<file path="src/rtl/stage_seq_pkg.sv">
// Shared types and helpers for the cascade stage sequencer.
// Holds the FSM state encoding and the threshold sign-extension helper.
package stage_seq_pkg;

  typedef enum logic [2:0] {
    ST_IDLE,
    ST_ISSUE,
    ST_WAIT,
    ST_CMP,
    ST_RESULT
  } stage_seq_state_t;

  localparam int SEXT_W = 64;

  // Widths are module parameters, so the helper works on a wide container:
  // bit w_data-1 of thr is replicated into every bit above it.
  function automatic logic [SEXT_W-1:0] sext_thr(input logic [SEXT_W-1:0] thr,
                                                 input int w_data);
    logic [SEXT_W-1:0] r;
    logic              msb;
    r   = '0;
    msb = 1'b0;
    for (int i = 0; i < SEXT_W; i++) begin
      if (i < w_data) begin
        r[i] = thr[i];
        msb  = thr[i];
      end else begin
        r[i] = msb;
      end
    end
    return r;
  endfunction

endpackage

</file>
<file path="src/rtl/dreg.sv">
// Enabled data register with synchronous active-high reset.
// Used to hold the per-window result stable while it waits for the collector.
module dreg #(
  parameter int W = 1
) (
  input  logic         clk,
  input  logic         rst,
  input  logic         en,
  input  logic [W-1:0] d,
  output logic [W-1:0] q
);

  always_ff @(posedge clk) begin
    if (rst) begin
      q <= '0;
    end else if (en) begin
      q <= d;
    end
  end

endmodule

</file>
<file path="src/rtl/stage_sequencer.sv">
// Per-window stage controller for the cascade classifier: walks stages,
// issues stage/threshold requests, compares the stage sum and reports the result.
module stage_sequencer
  import stage_seq_pkg::*;
#(
  parameter int W_ADDR   = 5,
  parameter int W_DATA   = 11,
  parameter int W_SUM    = 16,
  parameter int N_STAGES = 25
) (
  input  logic              clk,
  input  logic              rst,

  input  logic              win_valid,
  output logic              win_ready,

  output logic              stage_valid,
  input  logic              stage_ready,
  output logic [W_ADDR-1:0] stage_data,

  output logic              thr_addr_valid,
  input  logic              thr_addr_ready,
  output logic [W_ADDR-1:0] thr_addr_data,

  input  logic              thr_valid,
  output logic              thr_ready,
  input  logic [W_DATA-1:0] thr_data,

  input  logic              sum_valid,
  output logic              sum_ready,
  input  logic [W_SUM-1:0]  sum_data,

  output logic              res_valid,
  input  logic              res_ready,
  output logic              res_detect,
  output logic [W_ADDR-1:0] res_stage
);

  localparam logic [W_ADDR-1:0] LAST_STAGE = W_ADDR'(N_STAGES - 1);

  stage_seq_state_t  st, st_n;
  logic [W_ADDR-1:0] s, s_n;
  logic [W_DATA-1:0] thr_q, thr_q_n;
  logic [W_SUM-1:0]  sum_q, sum_q_n;
  logic              thr_h, thr_h_n;
  logic              sum_h, sum_h_n;
  logic              stg_done, stg_done_n;
  logic              adr_done, adr_done_n;

  logic [W_SUM-1:0]  thr_sx;
  logic              stage_pass;
  logic              res_load;
  logic              res_detect_n;
  logic [W_ADDR:0]   res_bus;

  logic              in_capture;

  always_ff @(posedge clk) begin
    if (rst) begin
      st       <= ST_IDLE;
      s        <= '0;
      thr_q    <= '0;
      sum_q    <= '0;
      thr_h    <= 1'b0;
      sum_h    <= 1'b0;
      stg_done <= 1'b0;
      adr_done <= 1'b0;
    end else begin
      st       <= st_n;
      s        <= s_n;
      thr_q    <= thr_q_n;
      sum_q    <= sum_q_n;
      thr_h    <= thr_h_n;
      sum_h    <= sum_h_n;
      stg_done <= stg_done_n;
      adr_done <= adr_done_n;
    end
  end

  // Every handshake output is gated by rst so nothing transfers during reset.
  assign in_capture     = (st == ST_ISSUE) || (st == ST_WAIT);
  assign win_ready      = (st == ST_IDLE) && !rst;
  assign stage_valid    = (st == ST_ISSUE) && !stg_done && !rst;
  assign thr_addr_valid = (st == ST_ISSUE) && !adr_done && !rst;
  assign thr_ready      = in_capture && !thr_h && !rst;
  assign sum_ready      = in_capture && !sum_h && !rst;
  assign res_valid      = (st == ST_RESULT) && !rst;
  assign stage_data     = s;
  assign thr_addr_data  = s;

  assign thr_sx     = W_SUM'(sext_thr(SEXT_W'(thr_q), W_DATA));
  assign stage_pass = $signed(sum_q) >= $signed(thr_sx);

  always_comb begin
    st_n         = st;
    s_n          = s;
    thr_q_n      = thr_q;
    sum_q_n      = sum_q;
    thr_h_n      = thr_h;
    sum_h_n      = sum_h;
    stg_done_n   = stg_done;
    adr_done_n   = adr_done;
    res_load     = 1'b0;
    res_detect_n = 1'b0;

    if (thr_valid && thr_ready) begin
      thr_q_n = thr_data;
      thr_h_n = 1'b1;
    end
    if (sum_valid && sum_ready) begin
      sum_q_n = sum_data;
      sum_h_n = 1'b1;
    end

    case (st)
      ST_IDLE: begin
        if (win_valid && win_ready) begin
          st_n       = ST_ISSUE;
          s_n        = '0;
          thr_h_n    = 1'b0;
          sum_h_n    = 1'b0;
          stg_done_n = 1'b0;
          adr_done_n = 1'b0;
        end
      end
      ST_ISSUE: begin
        if (stage_valid && stage_ready) stg_done_n = 1'b1;
        if (thr_addr_valid && thr_addr_ready) adr_done_n = 1'b1;
        if (stg_done_n && adr_done_n) st_n = ST_WAIT;
      end
      ST_WAIT: begin
        // Captures landing this cycle count, keeping the best case at one WAIT cycle.
        if (thr_h_n && sum_h_n && stg_done && adr_done) st_n = ST_CMP;
      end
      ST_CMP: begin
        if (!stage_pass || (s == LAST_STAGE)) begin
          res_load     = 1'b1;
          res_detect_n = stage_pass;
          st_n         = ST_RESULT;
        end else begin
          s_n        = s + 1'b1;
          thr_h_n    = 1'b0;
          sum_h_n    = 1'b0;
          stg_done_n = 1'b0;
          adr_done_n = 1'b0;
          st_n       = ST_ISSUE;
        end
      end
      ST_RESULT: begin
        if (res_valid && res_ready) st_n = ST_IDLE;
      end
      default: st_n = ST_IDLE;
    endcase
  end

  dreg #(
    .W (W_ADDR + 1)
  ) u_res_reg (
    .clk (clk),
    .rst (rst),
    .en  (res_load),
    .d   ({res_detect_n, s}),
    .q   (res_bus)
  );

  assign {res_detect, res_stage} = res_bus;

endmodule
</file>
<file path="config.mk">
export PLATFORM = ihp-sg13g2
export DESIGN_NAME = stage_sequencer
export DESIGN_NICKNAME = d
export VERILOG_FILES = /design/src/rtl/stage_seq_pkg.sv /design/src/rtl/dreg.sv /design/src/rtl/stage_sequencer.sv
export SDC_FILE = /design/constraint.sdc
export NUM_CORES = 1
export LEC_CHECK = 0
export ABC_AREA = 0
export CAP_MARGIN = 20
export CORE_MARGIN = 18
export CORE_UTILIZATION = 60
export CTS_CLUSTER_DIAMETER = 40
export DETAILED_ROUTE_END_ITERATION = 10
export DONT_BUFFER_PORTS = 1
export PLACE_DENSITY = 0.8
export REMOVE_ABC_BUFFERS = 1
export SLEW_MARGIN = 0
export SYNTH_ARGS = -nofsm -noshare
export SYNTH_HDL_FRONTEND = slang
export SYNTH_HIERARCHICAL = 1
export SYNTH_SLANG_ARGS = --single-unit
</file>
<file path="constraint.sdc">
create_clock -name clk -period 1.8 [get_ports clk]
set_input_delay 0.09 -clock clk [delete_from_list [all_inputs] [get_ports clk]]
set_output_delay 0.09 -clock clk [all_outputs]
set_load 0.1 [all_outputs]
</file>
# [Word level (Yosys, flattened, before mapping)]
# Cells that the tools add are included.
[totals] ff_bits=45 in_bits=35 out_inout_bits=22 word_cells=84
[op_classes] n_addsub=1 order_cmp=1 n_eq_ne=10 n_mux=29 reduce_logical=34
[op_table] op="1-bit logical AND" count=20
[op_table] op="16-bit by 11-bit greater-or-equal comparator with 1-bit output" count=1
[op_table] op="1-bit 2-to-1 mux" count=16
[op_table] op="3-bit 2-to-1 mux" count=5
[op_table] op="3-bit case mux with 5 select lines" count=1
[op_table] op="5-bit 2-to-1 mux" count=2
[op_table] op="5-bit case mux with 2 select lines" count=1
[op_table] op="2-bit by 1-bit inequality test with 1-bit output (second input constant)" count=4
[op_table] op="3-bit by 2-bit equality test with 1-bit output (second input constant)" count=2
[op_table] op="1-bit logical NOT" count=6
[op_table] op="1-bit case mux with 3 select lines" count=2
[op_table] op="3-bit AND reduction" count=2
[op_table] op="5-bit by 1-bit adder with 5-bit output (second input constant)" count=1
[op_table] op="5-bit equality test (second input constant)" count=1
[op_table] op="1-bit case mux with 2 select lines" count=2
[op_table] op="4-bit AND reduction" count=1
[op_table] op="3-bit by 1-bit equality test with 1-bit output (second input constant)" count=1
[op_table] op="3-bit equality test (second input constant)" count=1
[op_table] op="3-bit logical NOT" count=1
[op_table] op="3-bit nonzero test" count=1
[op_table] op="1-bit logical OR" count=2
[op_table] op="2-bit inequality test (second input constant)" count=1
[op_table] op="2-bit nonzero test" count=1

# [Logic depth before layout (Yosys ltp)]
# Gate-level depths: netlist (run 1).
[depth] ltp_word=11 mapped_depth=10 ltp_nobuf=9

# [By module]
# Netlist (run 1), hierarchy kept.
[modules_own_cells] mod="stage_sequencer" instances=1 cells_per_inst=294 area_each_um2=4171.3 seq_area_each_um2=1910.6
[modules_own_cells] mod="dreg" instances=1 cells_per_inst=26 area_each_um2=477.2 seq_area_each_um2=293.9

# [Least setup slack after synthesis (run 1)]
# OpenSTA, ideal clock, no wires.
[synth_timing] path_type="register to register" start="register st[0]" end="register st[0]" setup_time_ps=138 arrival_ps=1744 required_ps=1662 setup_slack_ps=-82 path_stages_with_launch=10 path_buffers=2 period_less_slack_ps=1882 path_cell_list="dfrbpq_1 -> buf_8 -> xnor2_1 -> nor4_2 -> and2_1 -> buf_4 -> nor2_2 -> nor4_2 -> o21ai_1 -> a221oi_1"
[synth_between] elab_chain_cells=11 word_cells_on_any_way=38 cone_classes="8 x eq/ne; 7 x mux; 23 x reduce/logical"
[synth_lines] item="from (decl)" line="stage_sequencer.sv:41" text="stage_seq_state_t st, st_n;"
[synth_lines] item="from (signal assigned)" line="stage_sequencer.sv:69" text="st <= st_n;"
[synth_lines] item="3-bit by 1-bit equality test with 1-bit output / 3-bit by 2-bit equality test with 1-bit output (equally long branches)" line="stage_sequencer.sv:81" text="assign in_capture = (st == ST_ISSUE) || (st == ST_WAIT);"
[synth_lines] item="1-bit logical OR *" line="stage_sequencer.sv:81"
[synth_lines] item="1-bit logical AND * (2 in a row)" line="stage_sequencer.sv:86" text="assign sum_ready = in_capture && !sum_h && !rst;"
[synth_lines] item="net sum_ready" line="stage_sequencer.sv:30" text="output logic sum_ready,"
[synth_lines] item="1-bit logical AND *" line="stage_sequencer.sv:110" text="if (sum_valid && sum_ready) begin"
[synth_lines] item="1-bit 2-to-1 mux *" line="stage_sequencer.sv:110"
[synth_lines] item="1-bit logical AND * (3 in a row)" line="stage_sequencer.sv:133" text="if (thr_h_n && sum_h_n && stg_done && adr_done) st_n = ST_CMP;"
[synth_lines] item="2-bit by 1-bit inequality test with 1-bit output (no line) *"
[synth_lines] item="4-bit AND reduction (no line) *"
# Mark *: on every way through the listed nets, which the timed path passes. The rest lies on a longest branch. The select of a mux whose other input is x is not followed.
# A chain may end at the register's enable or synchronous reset.

# [Worst setup path in the final report (run 1)]
[layout_timing] start="register s[1] (netlist: stage_data[1])" end="register s[2] (netlist: stage_data[2])"
[layout_between] elab_chain_cells=4 word_cells_on_any_way=7 cone_classes="1 x add/sub; 2 x eq/ne; 2 x mux; 2 x reduce/logical"
[layout_lines] item="from (decl)" line="stage_sequencer.sv:42" text="logic [W_ADDR-1:0] s, s_n;"
[layout_lines] item="from (signal assigned)" line="stage_sequencer.sv:70" text="s <= s_n;"
[layout_lines] item="branches (longest 4 deep; another with 5-bit by 1-bit adder with 5-bit output)"
# Parallel ways; which one is timed is not known. The select of a mux whose other input is x is not followed.

==> results of run 1 <==
==> placed cells by master (no fill, tap or decap) <==
cell | Yosys | routed
nand2_1 | 68 | 68
a21oi_1 | 46 | 46
dfrbpq_1 | 45 | 45
tiehi | 2 | 45
dlygate4sd3_1 | 0 | 30
buf_1 | 13 | 26
inv_1 | 17 | 20
nor2_1 | 20 | 20
o21ai_1 | 14 | 14
nand2b_1 | 13 | 13
nor3_1 | 13 | 13
nor2b_1 | 11 | 10
buf_4 | 1 | 9
and2_1 | 7 | 7
a21o_1 | 6 | 6
a221oi_1 | 5 | 5
nand4_1 | 5 | 5
nor4_1 | 6 | 5
nand3_1 | 5 | 5
nor4_2 | 3 | 4
or2_1 | 4 | 4
xnor2_1 | 3 | 3
nor2b_2 | 1 | 2
or4_1 | 2 | 2
nand3b_1 | 2 | 2
xor2_1 | 1 | 1
a22oi_1 | 1 | 1
a21oi_2 | 1 | 1
nor2_2 | 1 | 1
and3_1 | 1 | 1
buf_2 | 1 | 1
==> registers in the layout, indices dropped and copies added, names as in the netlist, 3 cells and up <==
| register | count |
|---|---|
| stage_data | 5 |
| u_res_reg/q | 6 |
| sum_q | 16 |
| thr_q | 11 |
| st | 3 |
==> through the flow <==
stage / cells / power [mW] / cell area [sq um] / worst slack, ps / hold slack [ps]
finish: 415 / 2.00 / 5640 / 196 / 4.61
global route: 415 / 2.08 / 5640 / 42.6 / 3.31
CTS: 407 / 2.00 / 5560 / 101 / 2.04
detailed placement: 366 / 1.55 / 4940 / 136 / 164
global placement: 366 / 1.55 / 4940 / 201 / 160
floorplan: 346 / 1.52 / 4800 / -207 / 143
==> final timing paths <==
check	startpoint	end	slack [ps]	depth (start not counted)
worst max register to register	stage_data[1]	stage_data[2]	200	6
worst max-delay path	stage_data[1]	stage_data[2]	200	6
worst min-delay path	rst	st[2]	5	2
worst min register to register	thr_q[1]	thr_q[1]	300	2
==> critical path, stage by stage, from the launching register on <==
cell      delay, ps
dfrbpq_1        190
buf_1           680
nand2_1         250
nor3_1          130
a21oi_1          60
nor2b_1          80
nand3b_1         80
==> cell families after synthesis <==
| group | count (synthesis) |
|---|---|
| flops | 45 |
| xor+xnor | 4 |
| simple gates | 162 |
| buf+inv | 34 |
| compound gates | 73 |
| other cells | 2 |
==> Yosys cell counts <==
library cell	count
inv_1	17
nand3b_1	2
a21oi_2	1
or2_1	4
nand4_1	5
a22oi_1	1
buf_8	2
nor3_1	13
nor2_2	1
a21o_1	6
nor2b_2	1
buf_4	1
dfrbpq_1	45
buf_1	13
xnor2_1	3
nand2_1	68
o21ai_1	14
xor2_1	1
a21oi_1	46
or4_1	2
a221oi_1	5
nor4_1	6
nor4_2	3
nor2_1	20
nor2b_1	11
nand2b_1	13
tiehi	2
and3_1	1
buf_2	1
nand3_1	5
and2_1	7
==> cell type report <==
class / count / area (sq um) / area share (%)
Clock buffer: 9 / 131 / 2.31
Clock inverter: 3 / 16.3 / 0.289
Inverter: 17 / 92.5 / 1.64
Multi-Input combinational cell: 239 / 2190 / 38.7
Sequential cell: 45 / 2200 / 39.1
Tie cell: 45 / 327 / 5.79
Timing Repair Buffer: 57 / 688 / 12.2
==> what timing repair did <==
item | 4_1_cts | 5_1_grt
gates resized for setup | 0 | 2
setup buffers | 0 | 1
endpoints found under the setup margin | 0 | 4
hold buffers | 29 | 1
hold endpoints to repair | 36 | 1
==> where the power goes <==
part           total [mW]  switching, mW  internal, mW
Clock               0.412          0.223         0.189
Combinational       0.209          0.124        0.0851
Sequential           1.38        0.00973          1.37
==> layer usage <==
metal	part of all wire (%)	global-route usage (%)	wire length (microns)
Metal3	42	12.0	3790
Metal4	4.8	0	429
Metal5	0	0	0
Metal2	53	22.0	4790
==> results.yml, run 1 <==
yosys:
  yosys_register_bits: 45
  synth-seq-area-share_pct: 47.4
  synthesis.area_sq_mm: 0.00465
  yosysTopAreaCell: "dfrbpq_1"
  yosys-top-cells-area: "dfrbpq_1 (47%), nand2_1 (11%), a21oi_1 (9.0%)"
  synth-simple-area-share_pct: 30.0
  synth_warnings: 4
  synth_xor_area_share_pct: 1.25
  synthCells: 320
  synth_cell_types: 31
  synth-compound-area-share_pct: 15.5
  synth_comb_area_leader: "simple AND/OR/NAND/NOR gates"
  synth.area.mux_share_pct: 0
  synth_top_area_share_pct: 47.4
  avgSynthCellArea_sq_um: 14.5
clock_network:
  htree_num_levels: 3
  cts_num_sinks: 45
  cts_tree: "built"
  clk_latency_ps: 230
  clockRootBuffer: "buf_4"
  path_clk_slew_ps: 50
  numCtsBuffers: 9
  cts_buffer_depth: 2
floorplan:
  core_area_sq_mm: 0.00760
  n_tap_cell: 0
  initial_core_util_pct: 61.2
  fp.dieW_microns: 124
  ioPinCount: 57
  die_y_microns: 124
  rows: 23
  dieArea_sq_mm: 0.0154
critical_path:
  cp.required_ps: 1900
  crit_type: "register to register"
  worstPathArrival_ps: 1710
  start_kind: "register"
  crit_fanout: 6
  end_kind: "register"
sta:
  period_share_pct: 89.1
  hold_viol: 0
  fin_crit_ps: 1600
  setup_tns_ps: 0
  relSlewSlack_pct: 63.3
  tightest_slew_ps: 920
  rsz0062_at_grt: "no"
  drv_fanout: 0
  max_freq_ghz: 0.624
  fin_worst_skew_ps: 7.65
  finalMaxSlewViolations: 0
  finalSetupViolations: 0
final_layout:
  fillers: 349
  syn_to_final_growth_pct: 21.4
  final_util_pct: 74.3
  layout.nets: 449
  diodes: 0
  drive_gt1_share_pct: 4.34
pwr:
  peakVddDrop_mv: 6.19
  p_per_area_mw_per_mm2: 355
  p_leak_nw: 151
detailed_routing:
  routed_wl_mm: 9.02
  postRouteAntennaNets: 0
  vias: 2368
  viasPerCell: 5.71
  drc_errors: 0
  firstDrtPassIters: 4
  drtIter0Drc: 111
  wl_per_cell_microns: 21.7
placed_design:
  gp_congestion: 0.502
  place_hpwl_mm: 6.30
  portBuffers: 0
status:
  status: "completed"
global_route:
  grtUsageTotal_pct: 8.18
  grt_pass1_wl_mm: 14.6
  antenna_found_initial: 0
  grt_max_degree: 36
  grt-ovfl-total: 0
  grt_pass1_vias: 2420
hold_path:
  hold_path_class: "primary input to register"
flow_run:
  maxCapViolations: 0
Power figures use the tool's default switching activity.
==> run 2, diff against run 1 <==
--- a/config.mk
+++ b/config.mk
@@ -6,13 +6,13 @@
 export NUM_CORES = 1
 export LEC_CHECK = 0
 export ABC_AREA = 0
+export BUFFER_PORTS_ARGS = -buffer_cell sg13g2_buf_2
 export CAP_MARGIN = 20
 export CORE_MARGIN = 18
-export CORE_UTILIZATION = 60
+export CORE_UTILIZATION = 56
 export CTS_CLUSTER_DIAMETER = 40
 export DETAILED_ROUTE_END_ITERATION = 10
-export DONT_BUFFER_PORTS = 1
-export PLACE_DENSITY = 0.8
+export PLACE_DENSITY = 0.83
 export REMOVE_ABC_BUFFERS = 1
 export SLEW_MARGIN = 0
 export SYNTH_ARGS = -nofsm -noshare
==> results.yml, run 2 (synthesis gave the netlist of run 1 again) <==
global_route:
  metal4_usage_pct: 0
  antenna_found_initial: 0
  grt_pass1_vias: 2380
  use_metal3_pct: 11.8
  grt-ovfl-total: 0
  grtUsageTotal_pct: 7.75
  grt_pass1_wl_mm: 14.1
  grt_use_metal2_pct: 20.3
  grt_max_degree: 9
  top_usage_layer: "Metal2"
critical_path:
  cp.required_ps: 1900
  rrSetupSlack_ps: 190
  worstRegToRegCells: 11
  crit_chain: "inv_1 > a221oi_1 > a221oi_1 > or4_1 > a21oi_2 > or2_1 > nor2b_2 > buf_2 > buf_1 > nand2_1 > a21oi_1"
  crit_fanout: 8
  worstPathArrival_ps: 1710
  end_kind: "register"
  start_kind: "register"
  cpMaxStageDelayCell: "or4_1"
  cpMostUsedCell: "a221oi_1"
  cpPeakStageDelay_ps: 210
  r2r-end: "u_res_reg/q[2]"
  crit_type: "register to register"
  r2r-start: "thr_q[2]"
floorplan:
  core_area_sq_mm: 0.00789
  initial_core_util_pct: 58.9
  fp.dieW_microns: 127
  n_tap_cell: 0
  dieArea_sq_mm: 0.0162
  rows: 23
  die_y_microns: 127
  ioPinCount: 57
sta:
  tightest_slew_ps: 298
  hold_viol: 0
  rsz0062_at_grt: "no"
  drv_fanout: 0
  relSlewSlack_pct: 88.1
  period_share_pct: 89.4
  max_freq_ghz: 0.621
  fin_crit_ps: 1610
  finalSetupViolations: 0
  fin_worst_skew_ps: 8.92
  finalMaxSlewViolations: 0
detailed_routing:
  wl_per_cell_microns: 20.1
  vias: 2398
  routed_wl_mm: 8.74
  postRouteAntennaNets: 0
  drc_errors: 0
  firstDrtPassIters: 4
  drtIter0Drc: 135
  viasPerCell: 5.51
clock_network:
  cts_buffer_depth: 2
  htree_num_levels: 3
  clk_latency_ps: 230
  path_clk_slew_ps: 40
  clockRootBuffer: "buf_4"
  cts_num_sinks: 45
  cts_hold_buf: 0
  cts_tree: "built"
  numCtsBuffers: 9
final_layout:
  syn_to_final_growth_pct: 20.6
  final_common_cell: "nand2_1"
  reg_top3: "sum_q x16, thr_q x11, u_res_reg/q x6"
  layout.nets: 469
  top_register: "sum_q"
  diodes: 0
  fin_area_sq_mm: 0.00561
  largest_reg_flops: 16
  drive_gt1_share_pct: 16.8
  layout_common_cells: "nand2_1 (68), buf_2 (57), a21oi_1 (46)"
pwr:
  internal-power_mw: 1.63
  seq_power_share_pct: 69.6
  p_sw_mw: 0.356
  peakVddDrop_mv: 2.91
  p_clk_share_pct: 20.7
  p_leak_nw: 163
  p_per_area_mw_per_mm2: 355
  pwr-share-comb_pct: 9.7
  finalPower_mw: 1.99
  switching_share_pct: 17.9
hold_path:
  hold_path_class: "primary input to register"
  whs_path_depth: 3
  min_to: "sum_q[4]"
  worstHoldStart: "sum_data[4]"
placed_design:
  portBuffers: 56
  place_hpwl_mm: 7.07
  place_area_sq_mm: 0.00546
  gp_congestion: 0.495
status:
  status: "completed"
flow_run:
  maxCapViolations: 0
## run 2: worst max-delay path by stage
stage / slack, ps / to / start
4_1_cts: 90 / u_res_reg/q[2] / sum_q[3]
6_report: 190 / u_res_reg/q[2] / thr_q[2]
3_5_place_dp: 110 / u_res_reg/q[2] / sum_q[3]
3_3_place_gp: 180 / u_res_reg/q[1] / thr_q[2]
2_1_floorplan: -210 / st[0] / st[1]
5_1_grt: 20 / u_res_reg/q[2] / thr_q[10]
## run 2: area by class of cell
class | count | area [sq um]
clock buffers | 9 | 131
clock inverters | 3 | 16.3
fillers | 405 | 2280
inverters | 17 | 92.5
multi-input cells | 239 | 2180
flip-flops and latches | 45 | 2200
tie cells | 45 | 327
repair buffers | 77 | 662
## run 2: per-layer routing
metal,routed length [microns],vias to the layer above
Metal5,0,-
Metal4,204,0
Metal3,3750,50
Metal2,4790,1051
Metal1,-,1297
## run 2: through the flow
step | setup WS [ps] | TNS (ps) | utilization, % | hold WS [ps] | std cells
after floorplan | -207 | -2520 | - | 143 | 346
after global placement | 184 | 0 | 69.2 | 260 | 423
after detailed placement | 113 | 0 | 69.2 | 265 | 423
after CTS | 94.6 | 0 | 71.0 | 26.5 | 435
after global routing | 24.7 | 0 | 71.1 | 11.8 | 435
final | 191 | 0 | 71.1 | 31.9 | 435
## run 2: worst max-delay path: cells and delay by family, from the launching register on
kind / cells / cell delay, ps
buffers and inverters: 3 / 280
AOI/OAI and AO/OA: 4 / 470
and+or+nand+nor: 4 / 550
DFF: 1 / 200
## run 2: power by group through the flow
stage | clock [mW] | combinational [mW] | sequential [mW]
after detailed placement | 0 | 0.189 | 1.40
after global placement | 0 | 0.186 | 1.40
after global routing | 0.459 | 0.215 | 1.38
after floorplan | 0 | 0.119 | 1.40
final | 0.411 | 0.194 | 1.38
after CTS | 0.421 | 0.190 | 1.38
## run 2: repair_timing
item,CTS,global route
resized for setup,0,2
endpoints found under the setup margin,0,2
setup buffers,0,0
==> run 3, diff against run 2 <==
--- a/config.mk
+++ b/config.mk
@@ -12,6 +12,7 @@
 export CORE_UTILIZATION = 56
 export CTS_CLUSTER_DIAMETER = 40
 export DETAILED_ROUTE_END_ITERATION = 10
+export MAX_ROUTING_LAYER = Metal4
 export PLACE_DENSITY = 0.83
 export REMOVE_ABC_BUFFERS = 1
 export SLEW_MARGIN = 0
==> results.yml, run 3 (synthesis gave the netlist of run 1 again) <==
detailed_routing:
  vias: 2384
  routed_wl_mm: 8.78
  drtIter0Drc: 140
  postRouteAntennaNets: 0
  firstDrtPassIters: 4
  viasPerCell: 5.48
  drc_errors: 0
  wl_per_cell_microns: 20.2
clock_network:
  cts_tree: "built"
  cts_hold_buf: 0
  numCtsBuffers: 9
  clockRootBuffer: "buf_4"
  cts_buffer_depth: 2
  clk_latency_ps: 230
  htree_num_levels: 3
  path_clk_slew_ps: 40
  cts_num_sinks: 45
final_layout:
  top_register: "sum_q"
  layout_common_cells: "nand2_1 (68), buf_2 (57), a21oi_1 (46)"
  syn_to_final_growth_pct: 20.6
  drive_gt1_share_pct: 16.8
  largest_reg_flops: 16
  diodes: 0
  reg_top3: "sum_q x16, thr_q x11, u_res_reg/q x6"
  layout.nets: 469
  final_common_cell: "nand2_1"
  fin_area_sq_mm: 0.00561
critical_path:
  cp.required_ps: 1900
  end_kind: "register"
  crit_chain: "nor2b_1 > a221oi_1 > a221oi_1 > or4_1 > a21oi_2 > or2_1 > nor2b_2 > buf_2 > buf_1 > nand2_1 > a21oi_1"
  start_kind: "register"
  cpMaxStageDelayCell: "dfrbpq_1"
  cpMostUsedCell: "a221oi_1"
  worstPathArrival_ps: 1710
  cpPeakStageDelay_ps: 210
  crit_type: "register to register"
  crit_fanout: 8
floorplan:
  dieArea_sq_mm: 0.0162
  die_y_microns: 127
  ioPinCount: 57
  n_tap_cell: 0
  initial_core_util_pct: 58.9
  core_area_sq_mm: 0.00789
  rows: 23
  fp.dieW_microns: 127
pwr:
  p_per_area_mw_per_mm2: 355
  p_leak_nw: 163
  peakVddDrop_mv: 2.90
  finalPower_mw: 1.99
sta:
  drv_fanout: 0
  relSlewSlack_pct: 87.9
  rsz0062_at_grt: "no"
  finalMaxSlewViolations: 0
  tightest_slew_ps: 305
  fin_crit_ps: 1610
  fin_worst_skew_ps: 8.10
  max_freq_ghz: 0.620
  finalSetupViolations: 0
  hold_viol: 0
  period_share_pct: 89.6
  whs_ps: 32.9
hold_path:
  hold_path_class: "primary input to register"
placed_design:
  place_area_sq_mm: 0.00546
  gp_congestion: 0.613
  portBuffers: 56
  place_hpwl_mm: 7.07
global_route:
  grt-ovfl-total: 0
  grt_pass1_vias: 2402
  grt_max_degree: 9
  grtUsageTotal_pct: 10.8
  grt_pass1_wl_mm: 14.1
  antenna_found_initial: 0
flow_run:
  maxCapViolations: 0
status:
  status: "completed"
run 3: what timing repair did:
item                       in CTS  in global routing
resized for setup               0                  2
setup buffers                   0                  0
setup endpoints to repair       0                  2
run 3: per-stage QoR:
step	cells	utilization, %	setup TNS, ps	setup WS, ps
2_1_floorplan	346	-	-2520	-207
3_3_place_gp	423	69.2	0	184
5_1_grt	435	71.1	0	24.6
3_5_place_dp	423	69.2	0	113
6_report	435	71.1	0	188
4_1_cts	435	71.0	0	94.6
run 3: layout make-up:
class                   instances  area, sq um
clock buffers                   9          131
clock inverters                 3         16.3
fillers                       405         2280
inverters                      17         92.5
multi-input cells             239         2180
flip-flops and latches         45         2200
tie cells                      45          327
repair buffers                 77          662
run 3: power breakdown:
group          internal (mW)  switching [mW]
Combinational         0.0700           0.124
Clock                  0.189           0.223
Sequential              1.37         0.00992
Total                   1.63           0.357
run 3: final timing paths:
kind / startpoint / end / slack [ps] / cells after the start
setup / recovery: sum_q[3] / u_res_reg/q[2] / 190 / 11
hold / removal: sum_data[4] / sum_q[4] / 30 / 3
hold reg to reg: sum_q[5] / sum_q[5] / 300 / 2
setup reg to reg: sum_q[3] / u_res_reg/q[2] / 190 / 11
run 3: layer usage:
metal | wire length (microns) | vias to the layer above | GRT usage (%)
Metal5 | 0 | - | -
Metal1 | - | 1293 | -
Metal2 | 4860 | 1051 | 20.4
Metal3 | 3760 | 40 | 11.7
Metal4 | 165 | 0 | 0
run 3: worst max-delay path: cells and delay by family (launching register included):
family	cells	cell delay [ps]
compound gates	4	420
flops	1	210
buf+inv	2	230
simple gates	5	640
